The PDK used here is ASAP7 with modified .lib files: the timing, capacitance and power values were changed, while the .lef, .gds and wire RC files are unchanged. All results below are for the modified .lib, and differ from what the original PDK gives.

<file path="config.mk">
export PLATFORM = asap7
export DESIGN_NAME = gcd_result_buffer
export DESIGN_NICKNAME = d
export VERILOG_FILES = /design/src/rtl/gcd_result_buffer.sv
export SDC_FILE = /design/constraint.sdc
export NUM_CORES = 1
export LEC_CHECK = 0
export ABC_CLOCK_PERIOD_IN_PS = 370
export CELL_PAD_IN_SITES_DETAIL_PLACEMENT = 1
export CELL_PAD_IN_SITES_GLOBAL_PLACEMENT = 2
export CORE_AREA = 1 1 11.9 12.1
export CORNER = WC
export DETAILED_ROUTE_END_ITERATION = 8
export DIE_AREA = 0 0 12.9 13.1
export DONT_BUFFER_PORTS = 1
export PLACE_DENSITY = 0.67
export SYNTH_ARGS = -nofsm -noshare
export SYNTH_HDL_FRONTEND = slang
export SYNTH_SLANG_ARGS = --single-unit
export WC_NLDM_LIB_FILES = /design/modified/asap7sc7p5t_AO_RVT_SS_nldm_211120.lib /design/modified/asap7sc7p5t_INVBUF_RVT_SS_nldm_220122.lib /design/modified/asap7sc7p5t_OA_RVT_SS_nldm_211120.lib /design/modified/asap7sc7p5t_SIMPLE_RVT_SS_nldm_211120.lib /design/modified/asap7sc7p5t_SEQ_RVT_SS_nldm_220123.lib
</file>
<file path="constraint.sdc">
# times in ps, capacitances in fF
create_clock -name clk -period 370 [get_ports clk]
set_input_delay 37 -clock clk [delete_from_list [all_inputs] [get_ports clk]]
set_output_delay 37 -clock clk [all_outputs]
set_load 0.5 [all_outputs]
</file>
<file path="src/rtl/gcd_result_buffer.sv">
// rtl/gcd_result_buffer.sv - FWFT result buffer capturing GCD core completions on ready rising edges
module gcd_result_buffer #(
    parameter int word  = 8,
    parameter int DEPTH = 4
) (
    input  logic                       clk,
    input  logic                       rst,
    input  logic [word-1:0]            gcd_data_i,
    input  logic                       gcd_ready_i,
    output logic [word-1:0]            m_data_o,
    output logic                       m_valid_o,
    input  logic                       m_ready_i,
    output logic [$clog2(DEPTH):0]     count_o,
    output logic                       full_o,
    output logic                       overflow_o
);

    localparam int PTR_W = $clog2(DEPTH);
    localparam int CNT_W = PTR_W + 1;

    logic                  ready_q, ready_d;
    logic [PTR_W-1:0]      wr_ptr_q, wr_ptr_d;
    logic [PTR_W-1:0]      rd_ptr_q, rd_ptr_d;
    logic [CNT_W-1:0]      count_q, count_d;
    logic                  overflow_q, overflow_d;
    logic [word-1:0]       mem_q [DEPTH];
    logic [word-1:0]       mem_d [DEPTH];

    logic push;
    logic pop;
    logic full;
    logic not_empty;
    logic wr_en;
    logic drop;

    // Event decode: a push is a rising edge of the upstream level-type ready flag
    always_comb begin
        push      = gcd_ready_i & ~ready_q;
        full      = (count_q == CNT_W'(DEPTH));
        not_empty = (count_q != '0);
        pop       = not_empty & m_ready_i;
        // A full buffer still accepts a push when the head leaves in the same cycle
        wr_en     = push & (~full | pop);
        drop      = push & full & ~pop;
    end

    // Next-state for pointers, occupancy, edge detector and sticky overflow
    always_comb begin
        ready_d    = gcd_ready_i;
        wr_ptr_d   = wr_ptr_q;
        rd_ptr_d   = rd_ptr_q;
        count_d    = count_q;
        overflow_d = overflow_q | drop;
        if (wr_en) begin
            wr_ptr_d = wr_ptr_q + PTR_W'(1);
        end
        if (pop) begin
            rd_ptr_d = rd_ptr_q + PTR_W'(1);
        end
        case ({wr_en, pop})
            2'b10:   count_d = count_q + CNT_W'(1);
            2'b01:   count_d = count_q - CNT_W'(1);
            default: count_d = count_q;
        endcase
    end

    // Next-state for storage: only the slot under wr_ptr changes on an accepted push
    always_comb begin
        mem_d = mem_q;
        if (wr_en) begin
            mem_d[wr_ptr_q] = gcd_data_i;
        end
    end

    // Control state register; ready_q resets high so a ready already high at release is not a push
    always_ff @(posedge clk or posedge rst) begin
        if (rst) begin
            ready_q    <= 1'b1;
            wr_ptr_q   <= '0;
            rd_ptr_q   <= '0;
            count_q    <= '0;
            overflow_q <= 1'b0;
        end else begin
            ready_q    <= ready_d;
            wr_ptr_q   <= wr_ptr_d;
            rd_ptr_q   <= rd_ptr_d;
            count_q    <= count_d;
            overflow_q <= overflow_d;
        end
    end

    // Storage register; contents are never exposed while empty, so no reset is needed
    always_ff @(posedge clk) begin
        mem_q <= mem_d;
    end

    // Outputs: head entry falls through, zeros while empty
    always_comb begin
        m_valid_o  = not_empty;
        m_data_o   = not_empty ? mem_q[rd_ptr_q] : '0;
        count_o    = count_q;
        full_o     = full;
        overflow_o = overflow_q;
    end

endmodule

</file>
<file path="asap7_excerpts/config.mk">
# From asap7/config.mk (excerpt)
# The design's config.mk overrides what is set with ?=.
export DONT_USE_CELLS          = *x1p*_ASAP7* *xp*_ASAP7*
export DONT_USE_CELLS          += SDF* ICG*
export PLACE_DENSITY ?= 0.60
export MIN_ROUTING_LAYER       ?= M2
export MIN_CLK_ROUTING_LAYER   ?= M4
export MAX_ROUTING_LAYER       ?= M7
</file>
<file path="asap7_excerpts/tech.lef">
# From asap7/lef/asap7_tech_1x_201209.lef (excerpt)
LAYER M1
  TYPE ROUTING ;
  DIRECTION VERTICAL ;
  PITCH 0.036 ;
  WIDTH 0.018 ;
END M1
LAYER M2
  TYPE ROUTING ;
  DIRECTION HORIZONTAL ;
  WIDTH 0.018 ;
  PITCH 0.045 0.036 ;
END M2
LAYER M3
  TYPE ROUTING ;
  DIRECTION VERTICAL ;
  PITCH 0.036 ;
  WIDTH 0.018 ;
END M3
LAYER M4
  TYPE ROUTING ;
  DIRECTION HORIZONTAL ;
  PITCH 0.048 ;
  WIDTH 0.024 ;
END M4
LAYER M5
  TYPE ROUTING ;
  DIRECTION VERTICAL ;
  PITCH 0.048 ;
  WIDTH 0.024 ;
END M5
LAYER M6
  TYPE ROUTING ;
  DIRECTION HORIZONTAL ;
  PITCH 0.064 ;
  WIDTH 0.032 ;
END M6
LAYER M7
  TYPE ROUTING ;
  DIRECTION VERTICAL ;
  PITCH 0.064 ;
  WIDTH 0.032 ;
  TYPE ROUTING ;
  DIRECTION VERTICAL ;
END M7
# From asap7/lef/asap7sc7p5t_28_R_1x_220121a.lef (excerpt)
SITE asap7sc7p5t
  CLASS CORE ;
  SIZE 0.054 BY 0.270 ;
END asap7sc7p5t
</file>
<file path="asap7_excerpts/setRC.tcl">
# From asap7/setRC.tcl (excerpt)
# kohm/um and fF/um, for estimates until the routed wires are extracted.
set_layer_rc -layer M2 -resistance 4.62311E-02 -capacitance 1.84542E-01
set_layer_rc -layer M3 -resistance 3.63251E-02 -capacitance 1.53955E-01
set_layer_rc -layer M4 -resistance 2.03083E-02 -capacitance 1.89434E-01
set_layer_rc -layer M5 -resistance 1.93005E-02 -capacitance 1.71593E-01
set_layer_rc -layer M6 -resistance 1.18619E-02 -capacitance 1.76146E-01
set_layer_rc -layer M7 -resistance 1.25311E-02 -capacitance 1.47030E-01
set_wire_rc -signal -resistance 3.23151E-02 -capacitance 1.73323E-01
set_wire_rc -clock -resistance 5.13971E-02 -capacitance 1.44549E-01
</file>
<file path="asap7_excerpts/modified/cells.lib">
/* modified .lib: these are not the original PDK's values */
/* An excerpt, not the whole library; the values are the modified ones that the flow read. Cells:
   for some kinds of gate, the type with the most total area after synthesis. Some cells of the
   worst setup path after layout are included. Delay tables are given for some arcs of that path,
   cut to the rows and columns near its slews and loads. Where several tables fit an arc's edges,
   the slowest sets its delay; tables that set no delay on this path are left out. Further tables
   are examples, with their first few index points only. All files have the units and conditions of
   the first. Everything else is left out. */
/* /design/modified/asap7sc7p5t_AO_RVT_SS_nldm_211120.lib (modified) */
library (asap7sc7p5t_AO_RVT_SS_nldm_211120) {
  delay_model : table_lookup;
  capacitive_load_unit (1,ff);
  leakage_power_unit : "1pW";
  time_unit : "1ps";
  voltage_unit : "1V";
  nom_voltage : 0.63;
  lu_table_template (delay_template_7x7_x1) {
    variable_1 : input_net_transition;
    variable_2 : total_output_net_capacitance;
  }
  cell (AO21x2_ASAP7_75t_R) {
    area : 0.10206;
    leakage_power () {
      value : 3627.84;
    }
    pin (Y) {
      direction : output;
      function : "(A1 * A2) + (B)";
      max_capacitance : 92.16;
      timing () {
        related_pin : "A1";
        timing_sense : positive_unate;
        timing_type : combinational;
        cell_rise (delay_template_7x7_x1) {
          index_1 ("5, 10");
          index_2 ("1.44, 2.88, 5.76");
          values ( \
            "23.4302, 28.0323, 36.089", \
            "24.4797, 29.0799, 37.1434" \
          );
        }
      }
    }
    pin (A1) {
      direction : input;
      capacitance : 0.556149;
    }
    pin (A2) {
      direction : input;
      capacitance : 0.572061;
    }
    pin (B) {
      direction : input;
      capacitance : 0.572711;
    }
  }
}
/* /design/modified/asap7sc7p5t_INVBUF_RVT_SS_nldm_220122.lib (modified) */
library (asap7sc7p5t_INVBUF_RVT_SS_nldm_211120) {
  lu_table_template (delay_template_7x7_x1) {
    variable_1 : input_net_transition;
    variable_2 : total_output_net_capacitance;
  }
  cell (BUFx16f_ASAP7_75t_R) {
    area : 0.32076;
    pin (Y) {
      direction : output;
      function : "A";
      max_capacitance : 737.28;
      timing () {
        related_pin : "A";
        timing_sense : positive_unate;
        timing_type : combinational;
        cell_rise (delay_template_7x7_x1) {
          index_1 ("20, 40");
          index_2 ("11.52, 23.04, 46.08");
          values ( \
            "32.1328, 37.8355, 48.1727", \
            "39.1136, 44.8401, 55.1821" \
          );
        }
      }
    }
    pin (A) {
      direction : input;
      capacitance : 2.08915;
    }
  }
  cell (BUFx6f_ASAP7_75t_R) {
    area : 0.1458;
    leakage_power () {
      value : 5827.44;
    }
    pin (Y) {
      direction : output;
      function : "A";
      max_capacitance : 184.32;
    }
    pin (A) {
      direction : input;
      capacitance : 1.07447;
    }
  }
  cell (INVx1_ASAP7_75t_R) {
    area : 0.04374;
    leakage_power () {
      value : 947.592;
    }
    pin (Y) {
      direction : output;
      function : "!A";
      max_capacitance : 46.08;
      timing () {
        related_pin : "A";
        timing_sense : negative_unate;
        timing_type : combinational;
        cell_rise (delay_template_7x7_x1) {
          index_1 ("5, 10, 20");
          index_2 ("0.72, 1.44");
          values ( \
            "10.2341, 15.062", \
            "12.0567, 16.9179", \
            "15.6663, 20.6297" \
          );
        }
      }
    }
    pin (A) {
      direction : input;
      capacitance : 0.706095;
    }
  }
}
/* /design/modified/asap7sc7p5t_OA_RVT_SS_nldm_211120.lib (modified) */
library (asap7sc7p5t_OA_RVT_SS_nldm_211120) {
  lu_table_template (delay_template_7x7_x1) {
    variable_1 : input_net_transition;
    variable_2 : total_output_net_capacitance;
  }
  power_lut_template (power_template_7x7_x1) {
    variable_1 : input_transition_time;
    variable_2 : total_output_net_capacitance;
  }
  cell (OA211x2_ASAP7_75t_R) {
    area : 0.11664;
    pin (Y) {
      direction : output;
      function : "(A1 * B * C) + (A2 * B * C)";
      max_capacitance : 92.16;
      timing () {
        related_pin : "B";
        timing_sense : positive_unate;
        timing_type : combinational;
        when : "(A1 * A2 * C)";
        cell_fall (delay_template_7x7_x1) {
          index_1 ("10, 20");
          index_2 ("1.44, 2.88");
          values ( \
            "59.8058, 66.6536", \
            "63.3287, 70.1736" \
          );
        }
      }
    }
    pin (A1) {
      direction : input;
      capacitance : 0.579223;
    }
    pin (A2) {
      direction : input;
      capacitance : 0.616196;
    }
    pin (B) {
      direction : input;
      capacitance : 0.467126;
    }
    pin (C) {
      direction : input;
      capacitance : 0.4802;
    }
  }
  cell (OA21x2_ASAP7_75t_R) {
    area : 0.10206;
    leakage_power () {
      value : 3893.26;
    }
    pin (Y) {
      direction : output;
      function : "(A1 * B) + (A2 * B)";
      max_capacitance : 92.16;
      internal_power () {
        related_pin : "B";
        when : "(!A1 * A2)";
        rise_power (power_template_7x7_x1) {
          index_1 ("5, 10, 20");
          index_2 ("1.44, 2.88");
          values ( \
            "0.169314, 0.176752", \
            "0.166945, 0.174121", \
            "0.162944, 0.169442" \
          );
        }
      }
    }
    pin (A1) {
      direction : input;
      capacitance : 0.656646;
    }
    pin (A2) {
      direction : input;
      capacitance : 0.694943;
    }
    pin (B) {
      direction : input;
      capacitance : 0.680458;
    }
  }
}
/* /design/modified/asap7sc7p5t_SIMPLE_RVT_SS_nldm_211120.lib (modified) */
library (asap7sc7p5t_SIMPLE_RVT_SS_nldm_211120) {
  lu_table_template (delay_template_7x7_x1) {
    variable_1 : input_net_transition;
    variable_2 : total_output_net_capacitance;
  }
  power_lut_template (power_template_7x7_x1) {
    variable_1 : input_transition_time;
    variable_2 : total_output_net_capacitance;
  }
  cell (AND3x1_ASAP7_75t_R) {
    area : 0.08748;
    leakage_power () {
      value : 2502.95;
    }
    pin (Y) {
      direction : output;
      function : "(A * B * C)";
      max_capacitance : 46.08;
      timing () {
        related_pin : "A";
        timing_sense : positive_unate;
        timing_type : combinational;
        cell_rise (delay_template_7x7_x1) {
          index_1 ("5, 10");
          index_2 ("0.72, 1.44, 2.88");
          values ( \
            "25.2431, 29.8352, 37.8018", \
            "26.196, 30.761, 38.7504" \
          );
        }
      }
    }
    pin (A) {
      direction : input;
      capacitance : 0.598048;
    }
    pin (B) {
      direction : input;
      capacitance : 0.557135;
    }
    pin (C) {
      direction : input;
      capacitance : 0.556274;
    }
  }
  cell (NAND2x1_ASAP7_75t_R) {
    area : 0.08748;
    leakage_power () {
      value : 1070.89;
    }
    pin (Y) {
      direction : output;
      function : "(!A) + (!B)";
      max_capacitance : 46.08;
      timing () {
        related_pin : "B";
        timing_sense : negative_unate;
        timing_type : combinational;
        cell_fall (delay_template_7x7_x1) {
          index_1 ("40, 80");
          index_2 ("0.72, 1.44");
          values ( \
            "16.0362, 20.621", \
            "20.5275, 26.8167" \
          );
        }
      }
      internal_power () {
        related_pin : "B";
        rise_power (power_template_7x7_x1) {
          index_1 ("5, 10, 20");
          index_2 ("0.72, 1.44, 2.88");
          values ( \
            "0.212123, 0.218757, 0.223584", \
            "0.203411, 0.211718, 0.217472", \
            "0.196646, 0.201127, 0.209515" \
          );
        }
      }
    }
    pin (A) {
      direction : input;
      capacitance : 1.11913;
    }
    pin (B) {
      direction : input;
      capacitance : 1.11858;
    }
  }
  cell (NOR2x2_ASAP7_75t_R) {
    area : 0.1458;
    leakage_power () {
      value : 2218.15;
    }
    pin (Y) {
      direction : output;
      function : "(!A * !B)";
      max_capacitance : 92.16;
      timing () {
        related_pin : "A";
        timing_sense : negative_unate;
        timing_type : combinational;
        cell_rise (delay_template_7x7_x1) {
          index_1 ("5, 10, 20");
          index_2 ("1.44, 2.88, 5.76");
          values ( \
            "14.0888, 18.8551, 28.266", \
            "15.7266, 20.5261, 29.9722", \
            "18.5554, 23.3858, 32.8678" \
          );
        }
      }
    }
    pin (A) {
      direction : input;
      capacitance : 1.93684;
    }
    pin (B) {
      direction : input;
      capacitance : 2.06213;
    }
  }
  cell (OR2x2_ASAP7_75t_R) {
    area : 0.08748;
    leakage_power () {
      value : 2774.79;
    }
    pin (Y) {
      direction : output;
      function : "(A) + (B)";
      max_capacitance : 92.16;
      timing () {
        related_pin : "A";
        timing_sense : positive_unate;
        timing_type : combinational;
        cell_rise (delay_template_7x7_x1) {
          index_1 ("5, 10, 20");
          index_2 ("1.44, 2.88");
          values ( \
            "17.4931, 21.0514", \
            "18.7559, 22.3108", \
            "21.1486, 24.6943" \
          );
        }
      }
    }
    pin (A) {
      direction : input;
      capacitance : 0.685899;
    }
    pin (B) {
      direction : input;
      capacitance : 0.70589;
    }
  }
  cell (TIEHIx1_ASAP7_75t_R) {
    area : 0.04374;
    leakage_power () {
      value : 1.68149;
    }
    pin (H) {
      direction : output;
      function : "1";
    }
  }
  cell (XNOR2x1_ASAP7_75t_R) {
    area : 0.17496;
    leakage_power () {
      value : 4021.59;
    }
    pin (Y) {
      direction : output;
      function : "(A * B) + (!A * !B)";
      max_capacitance : 46.08;
      timing () {
        related_pin : "A";
        timing_sense : positive_unate;
        timing_type : combinational;
        when : "B";
        cell_rise (delay_template_7x7_x1) {
          index_1 ("5, 10");
          index_2 ("0.72, 1.44, 2.88");
          values ( \
            "29.3387, 32.8737, 38.668", \
            "30.83, 34.283, 40.2895" \
          );
        }
      }
    }
    pin (A) {
      direction : input;
      capacitance : 1.89462;
    }
    pin (B) {
      direction : input;
      capacitance : 1.90661;
    }
  }
}
/* /design/modified/asap7sc7p5t_SEQ_RVT_SS_nldm_220123.lib (modified) */
library (asap7sc7p5t_SEQ_RVT_SS_nldm_220123) {
  lu_table_template (delay_template_7x7) {
    variable_1 : input_net_transition;
    variable_2 : total_output_net_capacitance;
  }
  power_lut_template (passive_power_template_7x1) {
    variable_1 : input_transition_time;
  }
  cell (DFFASRHQNx1_ASAP7_75t_R) {
    area : 0.37908;
    pin (QN) {
      direction : output;
      function : "IQN";
      max_capacitance : 46.08;
      timing () {
        related_pin : "CLK";
        timing_sense : non_unate;
        timing_type : rising_edge;
        cell_rise (delay_template_7x7) {
          index_1 ("20, 40");
          index_2 ("1.44, 2.88");
          values ( \
            "63.2785, 72.8495", \
            "68.1931, 77.762" \
          );
        }
      }
    }
    pin (CLK) {
      direction : input;
      capacitance : 0.412283;
    }
    pin (D) {
      direction : input;
      capacitance : 0.50142;
    }
    pin (RESETN) {
      direction : input;
      capacitance : 0.668824;
    }
    pin (SETN) {
      direction : input;
      capacitance : 0.975089;
    }
    ff (IQN,IQNN) {
      clear : "!SETN";
      clocked_on : "CLK";
      next_state : "!D";
      preset : "!RESETN";
    }
  }
  cell (DFFHQNx1_ASAP7_75t_R) {
    area : 0.2916;
    leakage_power () {
      value : 3620.48;
    }
    pin (QN) {
      direction : output;
      function : "IQN";
      max_capacitance : 46.08;
    }
    pin (CLK) {
      direction : input;
      capacitance : 0.424306;
      internal_power () {
        when : "(!D * !QN)";
        fall_power (passive_power_template_7x1) {
          index_1 ("5, 10");
          values ( \
            "0.537049, 0.534547" \
          );
        }
      }
    }
    pin (D) {
      direction : input;
      capacitance : 0.49849;
    }
    ff (IQN,IQNN) {
      clocked_on : "CLK";
      next_state : "!D";
    }
  }
}
</file>
Results with the modified .lib:
# == Cells and area after synthesis, for the excerpt's cell types ==
# synth_cells_by_type
cell,count,total_area_um2
DFFHQNx1,32,9.331
DFFASRHQNx1,9,3.412
NAND2x1,36,3.149
OA21x2,26,2.654
OA211x2,20,2.333
AO21x2,16,1.633
AND3x1,18,1.575
INVx1,33,1.443
BUFx6f,9,1.312
XNOR2x1,2,0.350
OR2x2,3,0.262
NOR2x2,1,0.146
TIEHIx1,1,0.044
other types (18),28,3.587
all cells,234,31.230

# == Cell delays on the worst setup path of the routed design ==
# Extracted parasitics: loads include the wires, and delays are computed at the effective capacitance, not at the whole load.
# layout_launch
path_type,register to output
launch_clock_arrival_ps,80.9
# layout_arcs
cell,arc,edges,wire_delay_in_ps,in_slew_ps,fanout,output_load_fF,cell_delay_ps
DFFASRHQNx1,CLK to QN,rise to rise,0.0,37.4,1,2.12,72.0
BUFx16f,A to Y,rise to rise,0.2,36.9,34,33.50,44.2
NAND2x1,B to Y,rise to fall,12.5,57.9,1,0.53,16.6
OA211x2,B to Y,fall to fall,0.0,18.3,1,0.87,60.0
OA21x2,A2 to Y,fall to fall,0.1,23.3,1,1.02,43.6
# layout_path_end
t_arrival_ps,330.3
t_required_ps,333.0
setup_slack_ps,2.7

Results with the modified .lib:
==> results.cfg <==
[timing]
skew_ps = 5.20
fmax_mhz = 2720
finalCriticalPeriod_ps = 367
drv_slew = 0
finalHoldViolCount = 0
fin_crit_sh_pct = 99.3
worstMarginPinSlew_ps = 133
grt_setup_unrepaired = true
max_slew_margin_pct = 58.4
setup_violations = 0

[setup_path]
path_cells = BUFx16f -> NAND2x1 -> OA211x2 -> OA21x2
worstPathArrival_ps = 330
reg2regPathDepth = 5
slowest_stage = DFFASRHQNx1
critPathMaxStageDelay_ps = 72
worstSetupStartpointType = flip-flop
regToRegEndpoint = mem_q[17]$_DFFE_PP_
cp_max_fo = 34
critPathRequiredTime_ps = 333
rrSetupSlack_ps = 29
r2r-start = count_o[2]$_DFFE_PP0P_
path_class = reg2out
endpoint_kind = output pin

[floorplanning]
row_count = 40
die_h_um = 13.1
core-area_um2 = 117
die_x_um = 12.9
start_util_pct = 26.6
die_area_um2 = 169
io_pins = 26

[min_path]
worstHoldEndpoint = mem_q[27]$_DFFE_PP_
hp-class = in2reg
holdPathStages = 2
worstHoldStart = gcd_data_i[3]

[pwr]
power_mw = 0.679
powerDensity_nw_per_um2 = 19600
leakage_nw = 462
vdd_drop_max_mv = 5.39

[global_route]
grt_overflow = 0
track_usage_pct = 4.73
grt_pass1_wl_um = 984
grt_pass1_vias = 1928
grt_start_max_net_pins = 35

[route]
drc = 0
ant_nets = 0
first_pass_iters = 2
routedWlPerCell_um = 1.88
vias = 1994
routed_wl_um = 636
vias_per_cell = 5.90
drt_iter0_markers = 47

[clock_tree]
htreeDepth = 2
cts_buffers = 5
clkTransAtPathRegs_ps = 39
cts-root-buf = BUFx4
clk_latency_ps = 81
cts.sinks = 41
cts_tree = done
clock_path_buffers = 2

[placement]
dpl.hpwl_um = 427
gp_congestion = 0.503
port_buffers = 0
dp_cells = 312

[final_layout]
areaGrowthSynthToFinish_pct = 11.1
drive_gt1_share_pct = 42.6
fillers = 653
stdcell_count = 338
layout.nets = 269
layout_commonest_cell = NAND2x1
final_cell_mix = NAND2x1 (36), INVx1 (32), DFFHQNx1 (32), OA21x2 (26), OA211x2 (20)
diodes = 0

[synth]
synth.cell_area_um2 = 31.2
synth_cells = 234
yosysSeqAreaShare_pct = 40.8
ys_top_cells_by_area = DFFHQNx1 (30%), DFFASRHQNx1 (11%), NAND2x1 (10%)
ys_types = 31
synth-seq-cells = 41
yosysTopAreaCell = DFFHQNx1
synth_top_area_share_pct = 29.9
synth_warnings = 1
synth.avg_cell_area_um2 = 0.133

[run_status]
run_status = finished clean

[flow_run]
maxCapViolCount = 0
report_power, final:
part	internal [mW]	switching [mW]
clock network	0.0453	0.0349
registers	0.227	0.0416
logic	0.201	0.128
through the flow:
stage          cell area, um^2  setup WS (ps)  TNS, ps  util [%]  hold slack (ps)
2_1_floorplan             31.6           83.4        0         -             23.6
3_3_place_gp              32.4           44.9        0      27.6             23.7
3_5_place_dp              32.4           41.3        0      27.6             23.7
4_1_cts                   34.6           2.36        0      29.5             4.43
5_1_grt                   34.7          -7.25    -25.0      29.6             1.66
6_report                  34.7           2.65        0      29.6             5.25
registers in the layout, summed over array words and instances (netlist names):
name and cells:
ready_q 1, count_o 3, overflow_o 1, wr_ptr_q 2, mem_q 32, rd_ptr_q 2
Yosys cell counts (all sizes together):
library cell	n
XNOR2	4
AO221	1
AND2	4
NAND2	39
NAND3	1
AND4	1
OA211	20
TIEHI	1
DFFASRHQN	9
AO21	19
AOI21	1
XOR2	1
NOR2	2
OR2	3
INV	33
AO211	2
OR5	1
OA21	26
OR3	1
BUF	15
AND3	18
DFFHQN	32
final cells by class:
cell class	count	area [um^2]	area share [%]
multi-input cells	144	15.0	43.2
repair buffers	23	2.01	5.80
clock inverters	2	0.146	0.420
flip-flops and latches	41	12.7	36.7
well taps	80	2.33	6.73
tie cells	9	0.394	1.13
inverters	33	1.46	4.20
clock buffers	6	0.627	1.81
layer usage:
metal | track usage, % | routed length, um | vias up
M4 | 1.54 | 32 | 20
M1 | - | - | 805
M7 | 0 | 0 | -
M5 | 1.74 | 22 | 0
M3 | 9.50 | 305 | 47
M2 | 10.4 | 276 | 1122
M6 | 0 | 0 | 0
repair_timing:
item,CTS,global route
endpoints found under the hold margin,45,0
setup buffers,2,0
resized for setup,3,2
hold buffers,16,0
setup endpoints to repair,8,8
worst max-delay path by stage:
stage                            start                  end  slack, ps  cells past startpoint
2_1_floorplan  rd_ptr_q[0]$_DFFE_PP0P_          m_data_o[4]         83                      5
3_3_place_gp    count_o[1]$_DFFE_PP0P_  mem_q[23]$_DFFE_PP_         45                      4
3_5_place_dp    count_o[1]$_DFFE_PP0P_  mem_q[18]$_DFFE_PP_         41                      4
4_1_cts        rd_ptr_q[0]$_DFFE_PP0P_          m_data_o[7]          2                      4
5_1_grt        rd_ptr_q[0]$_DFFE_PP0P_          m_data_o[2]         -7                      4
6_report       rd_ptr_q[0]$_DFFE_PP0P_          m_data_o[2]          3                      4
critical path: cells and delay by family (launching register included):
kind                   cells  cell delay, ps
AO/OA/AOI/OAI              2             104
flip-flops                 1              72
buffers and inverters      1              44
AND/OR/NAND/NOR            1              17
kinds of logic after synthesis:
group,count (synthesis),synth area share (%)
xor+xnor,5,2.66
compound gates,69,24.4
other cells,1,0.140
buf+inv,48,11.1
flops,41,40.8
simple gates,70,20.9
Power figures use the tool's default switching activity.
